--- config.mk ---
export PLATFORM = asap7
export DESIGN_NAME = param_shift_register
export DESIGN_NICKNAME = d
export VERILOG_FILES = /design/src/rtl/shreg_pkg.sv /design/src/rtl/shreg_step.sv /design/src/rtl/param_shift_register.sv
export SDC_FILE = /design/constraint.sdc
export NUM_CORES = 1
export LEC_CHECK = 0
export ABC_CLOCK_PERIOD_IN_PS = 310
export BUFFER_PORTS_ARGS = -buffer_cell BUFx4_ASAP7_75t_R
export CORE_MARGIN = 2.5
export CORE_UTILIZATION = 62
export CORNER = BC
export DETAILED_ROUTE_END_ITERATION = 8
export GPL_TIMING_DRIVEN = 1
export PLACE_DENSITY = 0.95
export SYNTH_ARGS = -nofsm -noshare
export SYNTH_HDL_FRONTEND = slang
export SYNTH_SLANG_ARGS = --single-unit
--- constraint.sdc ---
# times in ps, capacitances in fF
create_clock -name clock -period 310 [get_ports clock]
set_input_delay 31 -clock clock [delete_from_list [all_inputs] [get_ports clock]]
set_output_delay 31 -clock clock [all_outputs]
set_load 2 [all_outputs]
--- src/rtl/shreg_pkg.sv ---
// Shared types for the parametrised shift register: operation modes and control FSM states.
package shreg_pkg;

  localparam int unsigned MODE_W = 3;

  typedef enum logic [MODE_W-1:0] {
    MODE_HOLD = 3'b000,
    MODE_LOAD = 3'b001,
    MODE_SHL  = 3'b010,
    MODE_SHR  = 3'b011,
    MODE_ROL  = 3'b100,
    MODE_ROR  = 3'b101,
    MODE_ASR  = 3'b110,
    MODE_RSVD = 3'b111
  } mode_e;

  typedef enum logic [1:0] {
    IDLE = 2'd0,
    RUN  = 2'd1,
    DONE = 2'd2
  } state_e;

  // Modes that move bits and so can be repeated by a multi-step command.
  function automatic logic is_shift_mode(mode_e m);
    case (m)
      MODE_SHL, MODE_SHR, MODE_ROL, MODE_ROR, MODE_ASR: return 1'b1;
      default:                                          return 1'b0;
    endcase
  endfunction

endpackage

--- src/rtl/shreg_step.sv ---
// Combinational single-step next value of the shift register and its serial output bit.
module shreg_step
  import shreg_pkg::*;
#(
  parameter int unsigned WIDTH = 8
) (
  input  mode_e              mode,
  input  logic [WIDTH-1:0]   q_cur,
  input  logic [WIDTH-1:0]   d,
  input  logic               ser_in,
  input  logic               ser_cur,
  output logic [WIDTH-1:0]   q_nxt,
  output logic               ser_nxt
);

  always_comb begin
    q_nxt   = q_cur;
    ser_nxt = ser_cur;
    case (mode)
      MODE_LOAD: q_nxt = d;
      MODE_SHL: begin
        q_nxt   = {q_cur[WIDTH-2:0], ser_in};
        ser_nxt = q_cur[WIDTH-1];
      end
      MODE_SHR: begin
        q_nxt   = {ser_in, q_cur[WIDTH-1:1]};
        ser_nxt = q_cur[0];
      end
      MODE_ROL: begin
        q_nxt   = {q_cur[WIDTH-2:0], q_cur[WIDTH-1]};
        ser_nxt = q_cur[WIDTH-1];
      end
      MODE_ROR: begin
        q_nxt   = {q_cur[0], q_cur[WIDTH-1:1]};
        ser_nxt = q_cur[0];
      end
      MODE_ASR: begin
        q_nxt   = {q_cur[WIDTH-1], q_cur[WIDTH-1:1]};
        ser_nxt = q_cur[0];
      end
      default: ;
    endcase
  end

endmodule

--- src/rtl/param_shift_register.sv ---
// WIDTH-bit register with enable, clear, six shift/rotate/load modes and a
// multi-step shift command that advances one position per enabled cycle.
module param_shift_register
  import shreg_pkg::*;
#(
  parameter int unsigned WIDTH = 8,
  parameter int unsigned CNT_W = $clog2(WIDTH + 1)
) (
  input  logic              clock,
  input  logic              reset,
  input  logic              en,
  input  logic              clr,
  input  logic [MODE_W-1:0] mode,
  input  logic [WIDTH-1:0]  d,
  input  logic              ser_in,
  input  logic              start,
  input  logic [CNT_W-1:0]  amount,
  output logic [WIDTH-1:0]  q,
  output logic              ser_out,
  output logic              busy,
  output logic              done
);

  logic [WIDTH-1:0] data_q, data_d;
  logic             ser_q, ser_d;
  state_e           state_q, state_d;
  logic [CNT_W-1:0] cnt_q, cnt_d;
  mode_e            lmode_q, lmode_d;
  logic             busy_q, busy_d;
  logic             done_q, done_d;

  mode_e            mode_in;
  mode_e            step_mode;
  logic [WIDTH-1:0] step_q;
  logic             step_ser;

  assign mode_in   = mode_e'(mode);
  // While running, only the latched mode drives the datapath.
  assign step_mode = (state_q == RUN) ? lmode_q : mode_in;

  shreg_step #(
    .WIDTH(WIDTH)
  ) u_step (
    .mode    (step_mode),
    .q_cur   (data_q),
    .d       (d),
    .ser_in  (ser_in),
    .ser_cur (ser_q),
    .q_nxt   (step_q),
    .ser_nxt (step_ser)
  );

  always_comb begin
    data_d  = data_q;
    ser_d   = ser_q;
    state_d = state_q;
    cnt_d   = cnt_q;
    lmode_d = lmode_q;
    if (clr) begin
      data_d  = '0;
      ser_d   = 1'b0;
      state_d = IDLE;
      cnt_d   = '0;
    end else if (en) begin
      if (state_q == RUN) begin
        data_d = step_q;
        ser_d  = step_ser;
        if (cnt_q != '0) cnt_d = cnt_q - CNT_W'(1);
        if (cnt_q <= CNT_W'(1)) state_d = DONE;
      end else if (start) begin
        lmode_d = mode_in;
        if (amount == '0 || !is_shift_mode(mode_in)) begin
          // Zero-length or non-shift commands never touch ser_out.
          if (mode_in == MODE_LOAD) data_d = d;
          cnt_d   = '0;
          state_d = DONE;
        end else begin
          data_d  = step_q;
          ser_d   = step_ser;
          cnt_d   = amount - CNT_W'(1);
          state_d = (amount == CNT_W'(1)) ? DONE : RUN;
        end
      end else begin
        data_d  = step_q;
        ser_d   = step_ser;
        state_d = IDLE;
      end
    end
    busy_d = (state_d == RUN);
    done_d = (state_d == DONE);
  end

  always_ff @(posedge clock or negedge reset) begin
    if (!reset) begin
      data_q  <= '0;
      ser_q   <= 1'b0;
      state_q <= IDLE;
      cnt_q   <= '0;
      lmode_q <= MODE_HOLD;
      busy_q  <= 1'b0;
      done_q  <= 1'b0;
    end else begin
      data_q  <= data_d;
      ser_q   <= ser_d;
      state_q <= state_d;
      cnt_q   <= cnt_d;
      lmode_q <= lmode_d;
      busy_q  <= busy_d;
      done_q  <= done_d;
    end
  end

  assign q       = data_q;
  assign ser_out = ser_q;
  assign busy    = busy_q;
  assign done    = done_q;

endmodule

==> impl_metrics.yaml, run 1 <==
place:
  place_area_um2: 29.9
  hpwl_um: 458
  dp_cells: 281
  gp_congestion: 0.495
  io_buffers: 31
  pre_cts_slack_ps: 70.0
layout:
  fin_cells: 286
  drive_above_1_share_pct: 31.0
  layout.nets: 264
  mostFrequentLayoutCell: "BUFx4"
  antennaDiodeCount: 0
  fillers: 190
  syn2layout_area_growth_pct: 19.4
  stdcell_area_um2: 30.4
  final_cell_mix: "BUFx4, INVx1, DFFASRHQNx1, TIEHIx1, AO21x1"
clock_network:
  cts_buffer_depth: 2
  cts-hold-fix-buffers: 1
  cts_setup_buffers: 0
  clock-root-buffer: "BUFx2"
  cts_tree: "done"
  cts_resized: 0
  clock-sinks: 20
  htreeDepth: 1
  insertion_delay_ps: 35
  path_clk_slew_ps: 27
  numCtsBuffers: 3
power:
  p_comb_share_pct: 47.5
  clock_power_share_pct: 19.2
  power_density_mw_per_mm2: 9960
  power_leakage_uw: 0.0155
  p_sw_uw: 117
  ir_drop_mv: 3.96
  p_seq_share_pct: 33.3
  p_int_uw: 185
  swShare_pct: 38.8
die:
  die_w_um: 11.4
  rows: 22
  die-height_um: 11.4
  core-area_um2: 37.5
  ios: 32
  dieArea_um2: 130
  start_util_pct: 67.8
timing:
  worst_slack_ps: 62.8
  setup_violations: 0
  fin_tns_setup_ps: 0
  drv_slew: 0
  worstMarginPinSlew_ps: 80.6
  slew_headroom_pct: 74.8
  hold_violations: 0
  timing.fmax_ghz: 4.05
  clock_skew_ps: 3.23
  fin_crit_sh_pct: 79.7
  whs_ps: 5.92
  rsz0062_at_grt: "no"
  fin_crit_ps: 247
worst_setup_path:
  cp_num_buf_inv: 1
  worstPathRequired_ps: 341
  max_stage_delay_ps: 78
  crit_top_cell: "AO221x1"
  crit_start: "state_q[1]"
  crit_arrival_ps: 278
  path_depth: 6
  cp_cell_sequence: "INVx2 > OR3x2 > OA211x2 > AO221x1 > AO221x1 > AO32x1"
  crit_slowest_cell: "DFFASRHQNx1"
  critPathLaunchType: "flop"
  critPathCaptureType: "flop"
  crit_end: "q[5]"
  cp_max_fo: 13
  reg2reg_depth: 6
  r2r_slack_ps: 63
  critPathTopFamily: "compound AO/OA/AOI/OAI gates"
  path_class: "flop to flop"
  r2r_start: "state_q[1]"
  reg2reg_to: "q[5]"
worst_hold_path:
  hold_path.class: "input port to flop"
  worstHoldPathCells: 2
global_routing:
  grt_max_degree: 21
  m3_usage_pct: 9.50
  grtUsagem2_pct: 11.1
  grt_usage_pct: 4.99
  grt_pass1_wl_um: 886
  grt_pass1_vias: 1830
  grt-ovfl-total: 0
  grtUsagem4_pct: 1.61
  grt.busiest_layer: "M2"
detailed_routing:
  drt_first_pass_iters: 4
  drc: 0
  ant_nets: 0
  routedWlPerCell_um: 1.98
  drt_iter0_markers: 98
  routed_wl_um: 565
  vias: 2099
  vias_per_cell: 7.34
yosys:
  seq_area_frac_synth_pct: 29.8
  synth_compound_area_share_pct: 33.9
  syn_inst: 195
  yosys.area_share.xor_xnor_pct: 3.78
  synth-simple-area-share_pct: 24.9
  ys_warn_count: 1
  synth_comb_area_leader: "compound AO/OA/AOI/OAI gates"
  syn_area_per_cell_um2: 0.131
  yosysUniqueCellTypes: 41
  ys_ff_latch: 20
  synthAdderAreaFrac_pct: 0
  syn-cell-area_um2: 25.5
outcome:
  run_status: "complete, no violations"
job:
  drv_cap: 0
==> power by group through the flow <==
stage | Combinational [µW] | Clock [µW] | Sequential [µW]
floorplan | 118 | 0 | 96.5
global placement | 142 | 0 | 103
detailed placement | 143 | 0 | 103
CTS | 144 | 57.8 | 101
global route | 150 | 60.8 | 102
finish | 144 | 58.3 | 101
==> cells in the mapped netlist <==
cell         instances  area, µm²
AND3x1              11      0.962
OR4x1                4      0.408
BUFx2                3      0.219
OA22x2               1      0.146
XNOR2x2              1      0.160
AOI221x1             1      0.204
TIEHIx1              1     0.0437
DFFASRHQNx1         20       7.58
AO32x1               9       1.05
NOR2x1               9      0.787
OR2x2                7      0.612
AND4x1               4      0.408
AOI22x1              2      0.292
OAI21x1              5      0.583
NAND3x1              1      0.160
AO22x1               1      0.131
OR3x1                8      0.700
BUFx6f               2      0.292
OA211x2              3      0.350
NAND2x1             10      0.875
AND4x2               1      0.117
AOI211x1             2      0.350
NAND2x2              1      0.146
INVx2                2      0.117
NAND3x2              1      0.292
BUFx3                2      0.175
OAI22x1              4      0.583
BUFx4f               1      0.117
AO31x2               1      0.233
XOR2x2               5      0.802
AOI21x1              2      0.233
OR3x2                1      0.102
INVx3                1     0.0729
INVx1               21      0.919
AO21x2               1      0.102
AO21x1              17       1.49
AND2x2               6      0.525
OA21x2               6      0.612
AO221x1             14       2.04
AND5x1               2      0.233
AO211x2              1      0.233
==> worst register-to-register path, stage delays in order (launching register included) <==
cell         delay [ps]
DFFASRHQNx1          78
INVx2                24
OR3x2                36
OA211x2              37
AO221x1              25
AO221x1              22
AO32x1               23
==> kinds of logic (layout without fill, tap and decap cells) <==
kind of cell,Yosys count,in the layout
other,1,20
flip-flops,20,20
buffers and inverters,32,60
AND/OR/NAND/NOR,66,66
AO/OA/AOI/OAI,70,70
XOR/XNOR,6,6
==> final cells by class <==
type                       count  area (µm²)  share of cell area, %
multi-input combinational    142        15.9                   52.4
tap                           44        1.28                   4.22
tie                           20       0.875                   2.88
timing repair buffer          32        3.24                   10.6
clock buffer                   4       0.394                   1.29
sequential                    20        7.58                   24.9
inverter                      24        1.11                   3.65
==> worst min-delay path by stage <==
| stage | startpoint | to | slack (ps) |
|---|---|---|---|
| finish | clr | cnt_q[0] | 6 |
| global route | clr | cnt_q[0] | 5 |
| detailed placement | q[7] | q[7] | 39 |
| global placement | q[7] | q[7] | 39 |
| CTS | clr | cnt_q[0] | 6 |
| floorplan | reset | busy | 14 |
==> per-layer routing <==
layer | part of all wire (%) | routed length [µm] | vias to the layer above
M1 | - | - | 803
M2 | 34 | 193 | 1104
M3 | 47 | 265 | 175
M4 | 14 | 81 | 17
M5 | 4.4 | 25 | 0
M6 | 0 | 0 | 0
M7 | 0 | 0 | -
==> sequential cells by signal, indices dropped and copies added, names as in the netlist <==
signal	flops
busy	1
cnt_q	4
lmode_q	3
state_q	2
ser_out	1
done	1
q	8
==> per-stage QoR <==
| stage | power [µW] | util [%] |
|---|---|---|
| 2_1_floorplan | 214 | - |
| 3_3_place_gp | 244 | 79.8 |
| 3_5_place_dp | 246 | 79.8 |
| 4_1_cts | 302 | 81.0 |
| 5_1_grt | 312 | 81.0 |
| 6_report | 303 | 81.0 |
Note: power is estimated with default switching activity, not from simulation.
==> inputs of run 2 (changes only) <==
- ABC_AREA: default -> 1
- ABC_CLOCK_PERIOD_IN_PS: 310 -> 210
- CORE_UTILIZATION: 62 -> 53
- PLACE_DENSITY: 0.95 -> 0.87
- clock period: 310 -> 210 ps (I/O delays scaled with it)
==> run 2 against run 1 <==
Against the previous run: the flow now finishes with violations (setup timing); maximum frequency increased by 17%; sequential share of layout area decreased by 5.0 points; sequential power increased by 48%; combinational power increased by 99%; wire length increased by 8.8%; clock skew decreased by 0.29 ps; core utilization decreased by 11 points; via count increased by 5.0%; critical endpoint is now q[2].
==> impl_metrics.yaml, run 2 <==
outcome:
  run_status: "finished, violations left"
  violations: "setup timing"
timing:
  fin_crit_sh_pct: 101
  clock_skew_ps: 2.93
  worst_slack_ps: -1.59
  drv_slew: 0
  rsz0062_at_grt: "yes"
  fin_crit_ps: 212
  hold_violations: 0
  timing.fmax_ghz: 4.73
  setup_violations: 4
  worstMarginPinSlew_ps: 58.0
  slew_headroom_pct: 81.9
place:
  hpwl_um: 502
  io_buffers: 31
  gp_congestion: 0.539
  place_area_um2: 36.0
  pre_cts_slack_ps: -2.30
yosys:
  synth_area_leaders: "DFFASRHQNx1, OAI21x1, NOR2x1"
  ys_ff_latch: 20
  yosysTopAreaCellShare_pct: 25.4
  ys_warn_count: 1
  ys.flop_type: "DFFASRHQNx1"
  syn_inst: 233
  yosysTopAreaCell: "DFFASRHQNx1"
  synthTopCellsByCount: "OAI21x1, INVx1, NOR2x1"
  seq_area_frac_synth_pct: 25.4
  syn_area_per_cell_um2: 0.128
  yosysMostFrequentCell: "OAI21x1"
  syn-cell-area_um2: 29.8
  async_reset_ff_share_pct: 100
  yosysUniqueCellTypes: 33
global_routing:
  grt_max_degree: 17
  grt_pass1_vias: 2195
  grt_usage_pct: 5.12
  grt_pass1_wl_um: 1040
  grt-ovfl-total: 0
power:
  clock_power_share_pct: 14.5
  p_seq_share_pct: 29.3
  ir_drop_mv: 2.95
  p_sw_uw: 236
  power_density_mw_per_mm2: 13400
  p_int_uw: 274
  p_comb_share_pct: 56.2
  total_power_uw: 510
  power_leakage_uw: 0.0210
  swShare_pct: 46.3
layout:
  largest_reg_flops: 8
  syn2layout_area_growth_pct: 27.4
  multi_input_area_um2: 19.9
  mostFrequentLayoutCell: "OAI21x1"
  antennaDiodeCount: 0
  seqCellArea_um2: 7.58
  fillers: 314
  layout.nets: 329
  drive_above_1_share_pct: 33.2
  stdcell_area_um2: 38.0
  final_cell_mix: "OAI21x1, BUFx4, INVx1"
worst_setup_path:
  cp_max_fo: 7
  critPathCaptureType: "flop"
  cp_cell_sequence: "BUFx6f > INVx5 > NAND2x2 > NAND2x1 > NAND2x1 > NAND2x1 > AOI21x1 > BUFx6f > OAI21x1 > NAND2x1 > OAI21x1 > NAND2x2"
  worstPathRequired_ps: 234
  crit_top_cell: "NAND2x1"
  max_stage_delay_ps: 47
  critPathLaunchType: "flop"
  crit_slowest_cell: "DFFASRHQNx1"
  path_class: "flop to flop"
  crit_arrival_ps: 235
detailed_routing:
  routed_wl_um: 615
  ant_nets: 0
  drt_first_pass_iters: 4
  vias_per_cell: 6.10
  routedWlPerCell_um: 1.70
  vias: 2203
  drt_iter0_markers: 8
  drc: 0
clock_network:
  clock-sinks: 20
  cts_tree: "done"
  clock-root-buffer: "BUFx2"
  numCtsBuffers: 3
  cts_buffer_depth: 2
  path_clk_slew_ps: 29
  insertion_delay_ps: 36
  htreeDepth: 1
die:
  core-area_um2: 54.3
  start_util_pct: 54.9
  rows: 27
  die_w_um: 12.5
  dieArea_um2: 156
  die-height_um: 12.5
  ios: 32
job:
  drv_cap: 0
worst_hold_path:
  hold_path.class: "input port to flop"
[run 2: layout make-up]
class / instances / share of cell area [%]
clock inverter: 1 / 0.192
tap: 54 / 4.14
inverter: 34 / 4.45
clock buffer: 3 / 0.576
multi-input combinational: 171 / 52.5
tie: 20 / 2.30
sequential: 20 / 20.0
timing repair buffer: 58 / 15.9
[run 2: cells by family (layout without fill, tap and decap cells)]
kind of cell    Yosys count  after routing  share of synthesized area (%)
simple gates             89             89                           32.0
flops                    20             20                           25.4
compound gates           78             78                           31.8
other cells               1             20                          0.147
xor+xnor                  4              4                           2.15
buf+inv                  41             96                           8.41
[run 2: path summary, 6_finish.rpt]
path	start	end	slack, ps	cells past startpoint
setup / recovery	state_q[0]	q[2]	-2	12
hold reg to reg	cnt_q[3]	cnt_q[3]	46	1
max in group asynchronous	reset	lmode_q[1]	165	4
min in group asynchronous	reset	q[2]	4	3
hold / removal	mode[0]	lmode_q[0]	4	2
setup reg to reg	state_q[0]	q[2]	-2	12
[run 2: power groups by stage]
stage | Sequential, µW | Clock (µW) | Combinational [µW]
6_report | 149 | 73.7 | 287
5_1_grt | 151 | 79.9 | 300
4_1_cts | 149 | 74.4 | 285
3_5_place_dp | 153 | 0 | 269
3_3_place_gp | 152 | 0 | 267
2_1_floorplan | 151 | 0 | 203
[run 2: per-layer routing]
layer,track usage (%),wire length [µm]
M7,0,0
M6,0,0
M5,0.985,16
M4,1.80,53
M3,11.1,322
M2,10.7,221
[run 2: timing repair]
item                       CTS  global route
setup endpoints to repair    8             9
pin swaps                    5            12
resized for setup            3             3
hold endpoints to repair    20             0
setup buffers                9             2
hold buffers                 3             0
[run 2: per-stage QoR]
step	utilization (%)	cells	TNS [ps]	hold slack (ps)
2_1_floorplan	-	252	0	4.10
3_3_place_gp	66.2	343	0	29.7
3_5_place_dp	66.2	343	-8.42	29.5
4_1_cts	69.5	359	0	3.21
5_1_grt	69.9	361	-51.5	1.82
6_report	69.9	361	-3.99	3.55
[run 2: critical path, delay by kind of cell, from the launching register on]
| family | cells | cell delay (ps) |
|---|---|---|
| AND/OR/NAND/NOR | 6 | 72 |
| buffers and inverters | 3 | 43 |
| AO/OA/AOI/OAI | 3 | 31 |
| flip-flops | 1 | 47 |
==> inputs of run 3 (changes only) <==
- CORE_ASPECT_RATIO: default -> 1.1
==> run 3 against run 2 <==
Against the previous run: the run still ends with setup timing unresolved; worst hold slack better by 1.4 ps; global-route usage barely moved; power increased by 3.4%; combinational power barely moved; sequential power barely moved; via count rose by 1.1%; critical path depth shrank 1; cell count did not move; cell area is 0.81% higher; clock skew is 0.084 ps lower; first-iteration DRC count grew to 4.0 times the previous value; largest cell class unchanged; largest power group unchanged.
==> impl_metrics.yaml, run 3 (synthesis results as in run 2) <==
detailed_routing:
  drt_iter0_markers: 32
  ant_nets: 0
  vias: 2228
  drc: 0
  vias_per_cell: 6.17
  routedWlPerCell_um: 1.77
  routed_wl_um: 639
  drt_first_pass_iters: 4
clock_network:
  cts_buffer_depth: 2
  cts_tree: "done"
  insertion_delay_ps: 35
  numCtsBuffers: 3
  htreeDepth: 1
  clock-root-buffer: "BUFx2"
  path_clk_slew_ps: 25
  clock-sinks: 20
die:
  core-area_um2: 53.5
  start_util_pct: 55.8
  ios: 32
  die-height_um: 12.9
  rows: 28
  die_w_um: 12.2
  dieArea_um2: 156
layout:
  final_cell_mix: "OAI21x1, BUFx4, INVx1"
  mostFrequentLayoutCell: "OAI21x1"
  largest_reg_flops: 8
  drive_above_1_share_pct: 34.1
  post-route-util_pct: 71.6
  antennaDiodeCount: 0
  fin_cells: 361
  fillers: 286
  layout.nets: 327
  syn2layout_area_growth_pct: 28.5
timing:
  setup_violations: 5
  worstMarginPinSlew_ps: 47.0
  drv_slew: 0
  rsz0062_at_grt: "yes"
  timing.fmax_ghz: 4.74
  fin_crit_ps: 211
  slew_headroom_pct: 85.3
  hold_violations: 0
  worst_slack_ps: -0.808
  fin_crit_sh_pct: 100
  clock_skew_ps: 2.85
global_routing:
  grt_max_degree: 17
  grt_pass1_vias: 2111
  grt_pass1_wl_um: 1050
  grt_usage_pct: 5.13
  grt-ovfl-total: 0
power:
  power_leakage_uw: 0.0212
  power_density_mw_per_mm2: 13800
  ir_drop_mv: 3.79
  total_power_uw: 527
worst_setup_path:
  worstPathRequired_ps: 233
  critPathLaunchType: "flop"
  cp_max_fo: 7
  path_class: "flop to flop"
  r2r_slack_ps: -0.8
  crit_arrival_ps: 233
  critPathCaptureType: "flop"
outcome:
  run_status: "finished, violations left"
  violations: "setup timing"
job:
  drv_cap: 0
worst_hold_path:
  hold_path.class: "input port to flop"
place:
  gp_congestion: 0.531
  io_buffers: 31
  hpwl_um: 511
  dp_cells: 346
==> run 3: area by class of cell <==
cell class,count,area (µm²),area share (%)
Timing Repair Buffer,56,5.89,15.4
Multi-Input combinational cell,171,20.3,52.9
Inverter,34,1.68,4.38
Tie cell,20,0.875,2.28
Tap cell,56,1.63,4.26
Sequential cell,20,7.58,19.8
Clock buffer,4,0.394,1.03
==> run 3: layer usage <==
layer  track usage (%)  routed length (µm)
M5                1.87                  23
M4                1.52                  55
M2                10.1                 217
M3                11.2                 344
M7                   0                   0
M6                   0                   0
==> run 3: timing repair <==
action | in CTS | in global routing
hold endpoints to repair | 20 | 0
resized for setup | 6 | 3
setup buffers | 6 | 2
gates cloned | 0 | 0
hold buffers | 3 | 0
endpoints found under the setup margin | 9 | 12
pin swaps | 12 | 14
==> run 3: where the power goes <==
part	total, µW	leakage [µW]	internal, µW	switching, µW
combinational	290	0.0188	126	164
sequential	151	0.00214	126	24.7
clock	86.6	0.000283	40.8	45.8
==> run 3: through the flow <==
stage          setup slack, ps  setup TNS, ps  hold WS, ps  instance area [µm²]
2_1_floorplan            0.610              0         4.10                 30.6
5_1_grt                  -7.37          -50.3         3.25                 38.3
3_5_place_dp             -5.43          -27.3         29.6                 36.1
3_3_place_gp             -2.41          -12.4         29.7                 36.1
4_1_cts                  0.349              0         4.04                 37.9
6_report                -0.808          -2.31         4.95                 38.3
==> run 3: final timing paths <==
kind                                  from          to  cells past startpoint
worst max-delay path            state_q[0]        q[1]                     11
worst min-delay path               mode[0]  lmode_q[0]                      2
worst max register to register  state_q[0]        q[1]                     11
worst min register to register    cnt_q[3]    cnt_q[3]                      1
max in group asynchronous            reset        q[5]                      4
min in group asynchronous            reset    cnt_q[1]                      3
==> run 3: critical path, cell delays in order (launching register included) <==
cell and delay, ps:
DFFASRHQNx1 58, BUFx6f 23, NOR2x2 13, NAND2x2 9, NAND2x2 14, NAND2x1 11
AOI21x1 11, BUFx6f 18, OAI21x1 8, NAND2x1 10, OAI21x1 11, NAND2x2 8
